$ cat src/rtl/mcs4_rom_ctrl.sv
`default_nettype none
// mcs4_rom_ctrl: i4004 ROM-side phase tracker, fetch path and host/fetch memory arbiter.
// Optional fetch counter built when MCS4_ROMCTL_FETCH_CNT_EN is defined.
module mcs4_rom_ctrl #(
   parameter int AW = 12,
   parameter int DW = 8
) (
   input  logic          clk,
   input  logic          rst_n,
   input  logic          sync,
   input  logic [3:0]    cpu_dout,
   output logic [3:0]    cpu_din,
   output logic          mem_en,
   output logic          mem_we,
   output logic [AW-1:0] mem_addr,
   output logic [DW-1:0] mem_wdata,
   input  logic [DW-1:0] mem_rdata,
   input  logic          host_req,
   input  logic          host_we,
   input  logic [AW-1:0] host_addr,
   input  logic [DW-1:0] host_wdata,
   output logic          host_ack,
   output logic          host_rvalid,
   output logic [DW-1:0] host_rdata,
   output logic          locked,
   output logic          sync_err,
   output logic [15:0]   fetch_cnt
);

   typedef enum logic [3:0] {
      UNSYNC = 4'd0,
      A1     = 4'd1,
      A2     = 4'd2,
      A3     = 4'd3,
      M1     = 4'd4,
      M2     = 4'd5,
      X1     = 4'd6,
      X2     = 4'd7,
      X3     = 4'd8
   } phase_t;

   phase_t        state;
   logic [3:0]    addr_lo;
   logic [3:0]    addr_mid;
   logic [DW-1:0] fetch_buf;
   logic [DW-1:0] rdata_hold;
   logic          fetch_slot;
   logic          host_grant;

   function automatic phase_t next_phase(input phase_t p);
      case (p)
         A1:      return A2;
         A2:      return A3;
         A3:      return M1;
         M1:      return M2;
         M2:      return X1;
         X1:      return X2;
         X2:      return X3;
         default: return A1;
      endcase
   endfunction

   // Both grants are gated by reset so the memory port is quiet while rst_n is low.
   assign fetch_slot = rst_n && (state == A3);
   assign host_grant = rst_n && host_req && (state != A3);

   always_ff @(posedge clk) begin
      if (!rst_n) begin
         state     <= UNSYNC;
         locked    <= 1'b0;
         sync_err  <= 1'b0;
         addr_lo   <= 4'h0;
         addr_mid  <= 4'h0;
         fetch_buf <= '0;
      end else begin
         sync_err <= 1'b0;
         case (state)
            UNSYNC: begin
               if (sync) begin
                  state  <= A1;
                  locked <= 1'b1;
               end
            end
            X3: begin
               if (sync) begin
                  state <= A1;
               end else begin
                  state    <= UNSYNC;
                  locked   <= 1'b0;
                  sync_err <= 1'b1;
               end
            end
            default: begin
               // sync means the core is in X3: realign to it and drop the current fetch
               if (sync) begin
                  state    <= A1;
                  sync_err <= 1'b1;
               end else begin
                  state <= next_phase(state);
               end
            end
         endcase
         if (state == A1) addr_lo   <= cpu_dout;
         if (state == A2) addr_mid  <= cpu_dout;
         if (state == M1) fetch_buf <= mem_rdata;
      end
   end

   always_comb begin
      mem_en    = 1'b0;
      mem_we    = 1'b0;
      mem_addr  = '0;
      mem_wdata = '0;
      host_ack  = 1'b0;
      if (fetch_slot) begin
         mem_en   = 1'b1;
         mem_addr = {cpu_dout, addr_mid, addr_lo};
      end else if (host_grant) begin
         mem_en   = 1'b1;
         mem_we   = host_we;
         mem_addr = host_addr;
         host_ack = 1'b1;
         if (host_we) mem_wdata = host_wdata;
      end
   end

   always_comb begin
      cpu_din = 4'h0;
      if (rst_n) begin
         case (state)
            M1:      cpu_din = mem_rdata[7:4];
            M2:      cpu_din = fetch_buf[3:0];
            default: cpu_din = 4'h0;
         endcase
      end
   end

   always_ff @(posedge clk) begin
      if (!rst_n) begin
         host_rvalid <= 1'b0;
         rdata_hold  <= '0;
      end else begin
         host_rvalid <= host_grant && !host_we;
         if (host_rvalid) rdata_hold <= mem_rdata;
      end
   end

   // Read data arrives from the memory in the rvalid cycle itself; hold it afterwards.
   assign host_rdata = host_rvalid ? mem_rdata : rdata_hold;

`ifdef MCS4_ROMCTL_FETCH_CNT_EN
   logic [15:0] fetch_cnt_q;

   always_ff @(posedge clk) begin
      if (!rst_n) begin
         fetch_cnt_q <= 16'h0;
      end else if ((state == M2) && !sync && (fetch_cnt_q != 16'hFFFF)) begin
         fetch_cnt_q <= fetch_cnt_q + 16'h1;
      end
   end

   assign fetch_cnt = fetch_cnt_q;
`else
   assign fetch_cnt = 16'h0;
`endif

endmodule
`default_nettype wire

$ cat config.mk
export PLATFORM = asap7
export DESIGN_NAME = mcs4_rom_ctrl
export DESIGN_NICKNAME = d
export VERILOG_FILES = /design/src/rtl/mcs4_rom_ctrl.sv
export SDC_FILE = /design/constraint.sdc
export NUM_CORES = 1
export LEC_CHECK = 0
export BUFFER_PORTS_ARGS = -buffer_cell BUFx2_ASAP7_75t_R
export CORE_MARGIN = 2.5
export CORE_UTILIZATION = 29
export CORNER = WC
export CTS_CLUSTER_SIZE = 20
export DETAILED_ROUTE_END_ITERATION = 8
export PLACE_DENSITY = 0.63
export SYNTH_ARGS = -nofsm -noshare
export SYNTH_HDL_FRONTEND = slang
export SYNTH_SLANG_ARGS = --single-unit
$ cat constraint.sdc
# times in ps, capacitances in fF
create_clock -name clk -period 393 [get_ports clk]
set_input_delay 19.65 -clock clk [delete_from_list [all_inputs] [get_ports clk]]
set_output_delay 19.65 -clock clk [all_outputs]
set_load 2 [all_outputs]
**Word-level counts from Yosys, hierarchy flattened**

Cells that the tools add are included.

- Add/subtract/negate cells: 0
- $mul: 0
- Divide/modulo/power cells: 0
- Magnitude comparators: 0
- Equal/unequal tests: 11
- Shift operators: 0
- Mux-type cells: 24
- Bitwise logic cells: 0
- Reduce and logical (&&, ||, !) cells: 8

Operators by type and width:

| kind | count |
|---|---|
| 2-to-1 mux 8 bit | 4 |
| case mux 4 bit (7 select lines) | 1 |
| 2-to-1 mux 12 bit | 2 |
| equality test 4 x 3 -> 1 bit (second input constant) | 4 |
| case mux 4 bit (2 select lines) | 2 |
| 2-to-1 mux 4 bit | 3 |
| 2-to-1 mux 1 bit | 10 |
| equality test 4 x 2 -> 1 bit (second input constant) | 2 |
| equality test 4 x 1 -> 1 bit (second input constant) | 1 |
| equality test 4 bit (second input constant) | 1 |
| logical AND 1 bit | 4 |
| zero test 4 bit | 1 |
| inequality test 2 bit (second input constant) | 2 |
| inequality test 4 x 2 -> 1 bit (second input constant) | 1 |
| case mux 1 bit (2 select lines) | 2 |
| AND reduction 3 bit | 1 |
| nonzero test 2 bit | 1 |
| zero test 1 bit | 1 |

- Bits in registers: 27
- Bits in latches: 0
- RAM bits: 0
- Memory bits (read-only): 0
- Bits of input ports: 37
- Output and inout port bits: 54
- Logic and storage cells: 51
- Memories: 0

**Longest topological paths before layout**

Gate-level depths: netlist of run 1.

- Depth in word-level cells: 4
- Depth in mapped cells: 5
- Mapped depth without buffers: 3

**Worst setup path after synthesis of run 1**

OpenSTA, ideal clock, no wires.

- Path kind: reg-to-reg
- Start: register state[1]
- End: register addr_lo[1]
- Arrival time: 281.3 ps
- Data required time: 365.4 ps
- Path slack: 84.1 ps
- Cell stages (with the launch flop): 5
- Buffers on the path: 2
- Period minus slack after synthesis: 308.9 ps
- Cells stage by stage: DFFHQNx1 -> BUFx2 -> AND4x1 -> OA211x2 -> BUFx2

- Cells in the longest elaborated chain, start to end: 1

RTL lines:

| element | line | RTL |
|---|---|---|
| start, declared | 42 | `phase_t state;` |
| start signal, assigned | 99 | `state <= next_phase(state);` |
| equality test 4 x 1 -> 1 bit | 103 | `if (state == A1) addr_lo <= cpu_dout;` |
| end signal, assigned | 103 |  |
| end, declared | 43 | `logic [3:0] addr_lo;` |

Every way passes these cells.
A chain may end at the register's enable or synchronous reset.

**Worst setup path in the final report of run 1**

- Start: register state[0]
- End: output port mem_addr[4]

- Cells in the longest elaborated chain, start to end: 4
- Elaborated cells on any way between the ends: 6

RTL lines:

| element | line | RTL |
|---|---|---|
| inequality test 4 x 2 -> 1 bit | 65 | `assign host_grant = rst_n && host_req && (state != A3);` |
| logical AND 1 bit | 65 |  |
| 2-to-1 mux 12 bit | 118 | `end else if (host_grant) begin` |
| 2-to-1 mux 12 bit (*) | 115 | `if (fetch_slot) begin` |
| end, declared | 15 | `output logic [AW-1:0] mem_addr,` |

Mark *: on every way between the ends. The rest lies on a longest branch, timed or not.

==> results of run 1 <==
-- per-stage QoR --
stage	total power, W	TNS (ps)	std cells	hold WS (ps)	area [sq um]
after floorplan	0.0000984	0	218	36.8	24.6
after global placement	0.000106	0	325	67.1	29.3
after detailed placement	0.000106	0	325	67.4	29.3
after CTS	0.000156	-360	348	5.99	32.6
after global routing	0.000160	-664	348	6.56	32.6
final	0.000155	-241	348	7.77	32.6
-- flip-flops by register name, summed over array words and instances (netlist names) --
| name | cells |
|---|---|
| addr_lo | 4 |
| addr_mid | 4 |
| fetch_buf | 4 |
| host_rvalid | 1 |
| locked | 1 |
| rdata_hold | 8 |
| state | 4 |
| sync_err | 1 |
-- repair_timing --
| item | in CTS | in global routing |
|---|---|---|
| endpoints found under the hold margin | 13 | 0 |
| pin swaps | 22 | 7 |
| gates resized for setup | 40 | 0 |
| setup buffers | 4 | 0 |
| hold buffers | 11 | 0 |
| endpoints found under the setup margin | 33 | 26 |
| gates cloned | 4 | 0 |
-- layout make-up --
cell class              instances  area (sq um)
clock buffers                   4         0.656
fillers                       454          45.3
inverters                      21         0.948
multi-input cells             118          12.3
flip-flops and latches         27          7.87
well taps                      64          1.87
tie cells                      16         0.700
repair buffers                 98          8.25
-- kinds of logic (layout without fill, tap and decap cells) --
| logic type | after synthesis | after routing | share of synthesized area (%) |
|---|---|---|---|
| AND/OR/NAND/NOR | 69 | 70 | 27.1 |
| buffers and inverters | 61 | 123 | 17.4 |
| flip-flops | 27 | 27 | 32.9 |
| AO/OA/AOI/OAI | 43 | 46 | 21.1 |
| XOR/XNOR | 2 | 2 | 1.34 |
| other | 1 | 16 | 0.183 |
-- worst register-to-register path, stage delays in order (launching register included) --
cell and delay, ps:
DFFHQNx1 116, BUFx2 55, INVx2 35, AND4x1 67, OA211x2 47
-- synthesized netlist by cell type (all sizes together) (4+ instances only) --
library cell,number
DFFHQN,27
OA21,12
AO22,12
NOR2,7
AND2,20
OA211,13
AND4,6
AND3,10
NAND2,4
OR2,7
BUF,40
INV,21
AO21,5
OR4,12
-- power by group through the flow --
| stage | Clock [W] | Combinational (W) | Sequential, W |
|---|---|---|---|
| 5_1_grt | 0.0000489 | 0.0000416 | 0.0000692 |
| 3_5_place_dp | 0 | 0.0000344 | 0.0000715 |
| 2_1_floorplan | 0 | 0.0000269 | 0.0000714 |
| 4_1_cts | 0.0000474 | 0.0000395 | 0.0000690 |
| 3_3_place_gp | 0 | 0.0000343 | 0.0000715 |
| 6_report | 0.0000467 | 0.0000391 | 0.0000690 |
-- worst paths after layout --
check / startpoint / end / slack [ps] / depth (start not counted)
max: state[0] / mem_addr[4] / -17 / 4
min: host_we / host_rvalid / 8 / 4
max reg2reg: state[0] / addr_lo[0] / 52 / 4
min reg2reg: locked / locked / 100 / 2
-- layout by cell type (no fill, tap or decap), drive strengths merged --
| cell type | count |
|---|---|
| BUF | 102 |
| DFFHQN | 27 |
| INV | 21 |
| AND2 | 20 |
| OA211 | 16 |
| TIELO | 16 |
| AO22 | 12 |
| OA21 | 12 |
| OR4 | 12 |
| AND3 | 10 |
| OR2 | 7 |
| NOR2 | 7 |
| AND4 | 7 |
| AO21 | 5 |
| NAND2 | 4 |
| XNOR2 | 1 |
| NAND3 | 1 |
| AND5 | 1 |
| OAI21 | 1 |
| NOR3 | 1 |
| XOR2 | 1 |
-- layer usage --
layer / wire (microns) / track usage (%) / part of all wire (%)
M2: 256 / 8.09 / 36
M3: 277 / 7.24 / 38
M4: 143 / 4.73 / 20
M5: 44 / 1.45 / 6.1
M6: 0 / 0 / 0
M7: 0 / 0 / 0
==> impl_metrics.tcl, run 1 <==
set metrics [dict create \
    status "complete, but fails checks" \
    violations "setup timing" \
    dp_hpwl_microns 568 \
    crit_chain "OR2x2 -> OA211x2 -> AO22x2 -> BUFx6f" \
    ios 91 \
    crit_path_end_kind "primary output" \
    hold_viol 0 \
    min_path_type "primary input to flop" \
    cpMaxStageDelayCell "DFFHQNx1" \
    cts_inserted_buffers 3 \
    synth_top_area_share_pct 32.9 \
    grt_pass1_wl_microns 1080 \
    syn_inst 203 \
    first_global_vias 2021 \
    pwr-share-seq_pct 44.5 \
    synth-main-ff-cell "DFFHQNx1" \
    htree_levels 1 \
    netlist_area_sq_um 23.9 \
    die_w_microns 14.1 \
    ys_warn_count 1 \
    maxCapViolations 0 \
    totalWireLength_microns 721 \
    drc 0 \
    synth_top_area_cell "DFFHQNx1" \
    p_int_w 0.000114 \
    clockBufferDepth 2 \
    period_minus_slack_ps 410 \
    netSwitchingPower_w 0.0000398 \
    synth.distinct_cells 25 \
    switching_share_pct 25.7 \
    cts_root_buf "BUFx2" \
    start_util_pct 30.7 \
    cts.clk_slew.worst_paths_ps 78 \
    fp.coreArea_sq_um 77.9 \
    layout.nets 322 \
    io_buffers 74 \
    utilization_pct 41.9 \
    required_ps 373 \
    die-area_sq_um 198 \
    vias 2005 \
    p_clk_share_pct 30.2 \
    setup_viol 24 \
    rows 32 \
    initialDrtViolationCount 57 \
    slew_viol_final 0 \
    avgViaCountPerCell 5.76 \
    power_leakage_nw 478 \
    drtAntennaViolNets 0 \
    worst-path-buf-inv 1 \
    cpPeakStageDelay_ps 116 \
    skew_ps 9.22 \
    path_delay_family "flip-flops" \
    p_per_area_nw_per_um2 4750 \
    drive_gt1_share_pct 61.6 \
    min_period_over_period_pct 104 \
    num_antenna_cells 0 \
    worstSetupPathType "flop to primary output" \
    clock_latency_ps 80 \
    clock.fmax_mhz 2440 \
    combinationalPowerShare_pct 25.3 \
    ir_drop_mv 1.88 \
    dp_slack_ps 50.0 \
    critPathArrivalTime_ps 390 \
    cts_tree "built" \
    syn_to_final_growth_pct 36.3 \
    gp_congestion 0.542 \
    fin_ws_ps -16.9 \
    dr.pass1.iters 2 \
    rsz0062_at_grt "yes" \
    clock-sinks 27 \
    crit_fanout 6 \
    slew_headroom_pct 73.8 \
    avgRoutedWirePerCell_microns 2.07 \
    critPathLaunchType "flop" \
    ys_seq_area_share_pct 32.9 \
    async_flop_share_pct 0 \
    grt_max_degree 19 \
    yosys-top-cells-area "DFFHQNx1 (33%), BUFx2 (9.8%), AND2x2 (7.3%), AO22x2 (7.3%), OA211x2 (6.3%)" \
    grt-ovfl-total 0 \
    syn_area_per_cell_sq_um 0.118 \
    die_h_microns 14.1 \
    tightest_slew_ps 84.0 \
    ys_ff_latch 27 \
    grt.total_usage_pct 4.32 \
]
Power figures use the tool's default switching activity.
==> run 2: changes to the inputs <==
- CORE_UTILIZATION: 29 -> 30
- PLACE_DENSITY: 0.63 -> 0.64
==> impl_metrics.tcl, run 2 (synthesis results as in run 1) <==
set metrics [dict create \
    die_h_microns 13.9 \
    ff2ff_path_depth 6 \
    whs_endpoint "host_rvalid" \
    clock.fmax_mhz 2410 \
    dp_cells 324 \
    layout.nets 326 \
    drc 0 \
    r2r_slack_ps 50 \
    die_w_microns 13.9 \
    period_minus_slack_ps 414 \
    initialDrtViolationCount 96 \
    pwr-share-seq_pct 44.3 \
    worstSetupPathType "flop to primary output" \
    grt_max_degree 19 \
    fp.coreArea_sq_um 76.5 \
    fillers 404 \
    htree_levels 1 \
    slew_viol_final 0 \
    required_ps 373 \
    tightest_slew_ps 98.1 \
    critPathLaunchType "flop" \
    cts_tree "built" \
    switching_share_pct 26.0 \
    rows 32 \
    min_path_type "primary input to flop" \
    fin_hold_ws_ps 11.9 \
    drive_gt1_share_pct 62.5 \
    die-area_sq_um 194 \
    slew_headroom_pct 69.3 \
    grt-ovfl-total 0 \
    reg2reg_to "state[0]" \
    clockBufferDepth 2 \
    clock_latency_ps 80 \
    crit_path_end_kind "primary output" \
    min_period_over_period_pct 105 \
    crit_fanout 6 \
    combinationalPowerShare_pct 25.6 \
    cpMaxStageDelayCell "DFFHQNx1" \
    p_int_w 0.000115 \
    drtAntennaViolNets 0 \
    power_leakage_nw 486 \
    largest_reg_flops 8 \
    syn_to_final_growth_pct 37.7 \
    min_from "host_we" \
    ios 91 \
    netSwitchingPower_w 0.0000405 \
    avgRoutedWirePerCell_microns 2.11 \
    dr.pass1.iters 4 \
    gp_congestion 0.534 \
    total_power_w 0.000156 \
    critPathArrivalTime_ps 395 \
    p_per_area_nw_per_um2 4730 \
    fin_cells 352 \
    dp_slack_ps 48.7 \
    hold_viol 0 \
    cts_inserted_buffers 3 \
    p_clk_share_pct 30.1 \
    maxCapViolations 0 \
    grt.total_usage_pct 4.44 \
    fin_ws_ps -21.2 \
    start_util_pct 31.3 \
    totalWireLength_microns 742 \
    fin_area_sq_um 32.9 \
    layout_commonest_cell "BUFx2" \
    timing.rr.start "state[2]" \
    cpPeakStageDelay_ps 117 \
    avgViaCountPerCell 5.80 \
    cts_root_buf "BUFx2" \
    io_buffers 74 \
    largest_register "rdata_hold" \
    cts.clk_slew.worst_paths_ps 79 \
    layout_common_cells "BUFx2 (80), DFFHQNx1 (27), AND2x2 (20), INVx1 (18)" \
    rsz0062_at_grt "yes" \
    ir_drop_mv 1.71 \
    crit_chain "OR2x2 -> OA211x2 -> AO22x2 -> BUFx6f" \
    first_global_vias 2015 \
    violations "setup timing" \
    grt_pass1_wl_microns 1100 \
    hold_depth 4 \
    place_area_sq_um 29.2 \
    setup_viol 25 \
    dp_hpwl_microns 572 \
    skew_ps 9.29 \
    vias 2041 \
    clock-sinks 27 \
    status "complete, but fails checks" \
    num_antenna_cells 0 \
]
## run 2: cell types whose count changed in the layout (fill, tap and decap cells not counted), sizes merged
cell  delta
BUF      +4
## run 2: critical path, delay by kind of cell, from the launching register on
family	cells	cell delay, ps
flops	1	117
simple gates	1	55
compound gates	2	113
buf+inv	1	27
## run 2: routing by layer
| metal | track usage [%] | wire length (microns) | up-vias |
|---|---|---|---|
| M1 | - | - | 831 |
| M2 | 8.30 | 262 | 1019 |
| M3 | 6.70 | 268 | 158 |
| M4 | 6.39 | 183 | 33 |
| M5 | 0.974 | 27 | 0 |
| M6 | 0 | 0 | 0 |
| M7 | 0 | 0 | - |
## run 2: layout make-up
type                    instances  area [sq um]  share of cell area (%)
multi-input cells             118          12.3                    37.4
repair buffers                102          8.56                    26.0
flip-flops and latches         27          7.87                    23.9
well taps                      64          1.87                    5.67
inverters                      21         0.962                    2.92
tie cells                      16         0.700                    2.12
clock buffers                   4         0.656                    1.99
## run 2: timing repair
action,in CTS,in global routing
hold endpoints to repair,14,0
setup buffers,5,1
pin swaps,23,19
gates resized for setup,40,2
endpoints found under the setup margin,33,26
hold buffers,14,0
gates cloned,4,0
## run 2: power groups by stage
stage	sequential, W	clock, W	combinational [W]
after floorplan	0.0000714	0	0.0000269
after global placement	0.0000716	0	0.0000342
after detailed placement	0.0000717	0	0.0000342
after CTS	0.0000691	0.0000478	0.0000399
after global routing	0.0000693	0.0000494	0.0000421
final	0.0000690	0.0000469	0.0000399
## run 2: metrics by stage
step / util (%) / TNS, ps
floorplan: - / 0
global placement: 38.1 / 0
detailed placement: 38.1 / 0
CTS: 42.9 / -389
global route: 43.0 / -709
finish: 43.0 / -369
## run 2: worst max path at each step
| stage | to | startpoint | cells after the start |
|---|---|---|---|
| 2_1_floorplan | addr_lo[1] | state[1] | 4 |
| 3_3_place_gp | mem_addr[6] | state[0] | 4 |
| 3_5_place_dp | mem_addr[6] | state[0] | 4 |
| 4_1_cts | mem_addr[6] | state[0] | 4 |
| 5_1_grt | mem_addr[4] | state[0] | 4 |
| 6_report | mem_addr[0] | state[0] | 4 |
==> run 3: changes to the inputs <==
- REMOVE_ABC_BUFFERS: not set -> 1
==> impl_metrics.tcl, run 3 (synthesis results as in run 1) <==
set metrics [dict create \
    ir_drop_mv 1.11 \
    r2r_slack_ps 43 \
    grt_pass1_wl_microns 1070 \
    dp_hpwl_microns 566 \
    syn_to_final_growth_pct 41.1 \
    tightest_slew_ps 109 \
    cts.clk_slew.worst_paths_ps 69 \
    grt.total_usage_pct 4.28 \
    layout_common_cells "BUFx2 (76), DFFHQNx1 (27), BUFx6f (19), INVx1 (18)" \
    slew_headroom_pct 66.0 \
    setup_viol 1 \
    rsz0062_at_grt "yes" \
    ff2ff_path_depth 6 \
    io_buffers 74 \
    power_leakage_nw 516 \
    cpMaxStageDelayCell "DFFHQNx1" \
    layout_commonest_cell "BUFx2" \
    total_power_w 0.000138 \
    clock.fmax_mhz 2530 \
    p_per_area_nw_per_um2 4090 \
    avgRoutedWirePerCell_microns 2.07 \
    slew_viol_final 0 \
    fin_area_sq_um 33.8 \
    fillers 419 \
    dp_cells 325 \
    maxCapViolations 0 \
    required_ps 373 \
    min_period_over_period_pct 101 \
    utilization_pct 44.1 \
    drtAntennaViolNets 0 \
    clock-sinks 27 \
    min_path_type "primary input to flop" \
    avgViaCountPerCell 5.75 \
    first_global_vias 1967 \
    drive_gt1_share_pct 63.8 \
    reg2reg_to "fetch_buf[3]" \
    grt_max_degree 21 \
    initialDrtViolationCount 30 \
    dr.pass1.iters 4 \
    num_antenna_cells 0 \
    fp.coreArea_sq_um 76.5 \
    timing.rr.start "state[0]" \
    place_area_sq_um 29.3 \
    timing.critical_path.from "state[0]" \
    die_w_microns 13.9 \
    htree_levels 1 \
    violations "setup timing" \
    cts_root_buf "BUFx2" \
    layout.nets 331 \
    largest_register "rdata_hold" \
    fin_hold_ws_ps 12.8 \
    cts_inserted_buffers 3 \
    start_util_pct 31.3 \
    totalWireLength_microns 738 \
    clock_latency_ps 75 \
    status "complete, but fails checks" \
    vias 2054 \
    fin_ws_ps -2.48 \
    cts_tree "built" \
    fin_cells 357 \
    endpoint "mem_addr[1]" \
    crit_fanout 7 \
    worstSetupPathType "flop to primary output" \
    rows 32 \
    cpPeakStageDelay_ps 95 \
    period_minus_slack_ps 395 \
    die_h_microns 13.9 \
    crit_path_end_kind "primary output" \
    largest_reg_flops 8 \
    crit_chain "BUFx3 -> NOR2x2 -> AND4x2 -> AO22x2 -> BUFx6f" \
    critPathLaunchType "flop" \
    die-area_sq_um 194 \
    hold_viol 0 \
    gp_congestion 0.529 \
    drc 0 \
    clockBufferDepth 2 \
    grt-ovfl-total 0 \
    skew_ps 7.07 \
    ios 91 \
    critPathArrivalTime_ps 376 \
]
-- run 3: worst max-delay path, delay by kind of cell (launching register included) --
kind | cells | cell delay (ps)
buffers and inverters | 2 | 68
and+or+nand+nor | 2 | 89
DFF | 1 | 95
AOI/OAI and AO/OA | 1 | 46
-- run 3: worst min-delay path by stage --
stage,to,depth (start not counted),start
after floorplan,rdata_hold[0],1,rst_n
after global placement,state[0],2,sync
after detailed placement,state[0],2,sync
after CTS,host_rvalid,4,host_we
after global routing,host_rvalid,4,host_we
final,host_rvalid,4,host_we
-- run 3: layout make-up --
cell class	instances	area, sq um	share of cell area (%)
multi-input combinational	118	12.6	37.4
tap	64	1.87	5.53
clock buffer	4	0.292	0.864
inverter	21	0.991	2.94
tie	16	0.700	2.07
timing repair buffer	107	9.42	27.9
sequential	27	7.87	23.3
-- run 3: what timing repair did --
action | CTS | global route
endpoints found under the hold margin | 11 | 0
setup buffers | 9 | 2
pin swaps | 10 | 13
gates resized for setup | 32 | 34
hold buffers | 13 | 0
cloned | 2 | 2
setup endpoints to repair | 33 | 27
-- run 3: metrics by stage --
| step | worst slack (ps) | setup TNS [ps] |
|---|---|---|
| after floorplan | 18.7 | 0 |
| after global placement | 58.1 | 0 |
| after detailed placement | 54.5 | 0 |
| after CTS | -8.55 | -41.6 |
| after global routing | -19.2 | -285 |
| final | -2.48 | -2.48 |
-- run 3: where the power goes --
group	total, W	switching (W)	internal, W
combinational	0.0000427	0.0000193	0.0000229
clock	0.0000267	0.0000186	0.00000812
sequential	0.0000687	0.00000104	0.0000676
total	0.000138	0.0000389	0.0000986
-- run 3: routing by layer --
metal / global-route usage, % / wire length, microns / up-vias
M1: - / - / 841
M2: 8.29 / 262 / 1030
M3: 6.55 / 279 / 157
M4: 5.67 / 168 / 26
M5: 0.953 / 29 / 0
M6: 0 / 0 / 0
M7: 0 / 0 / -
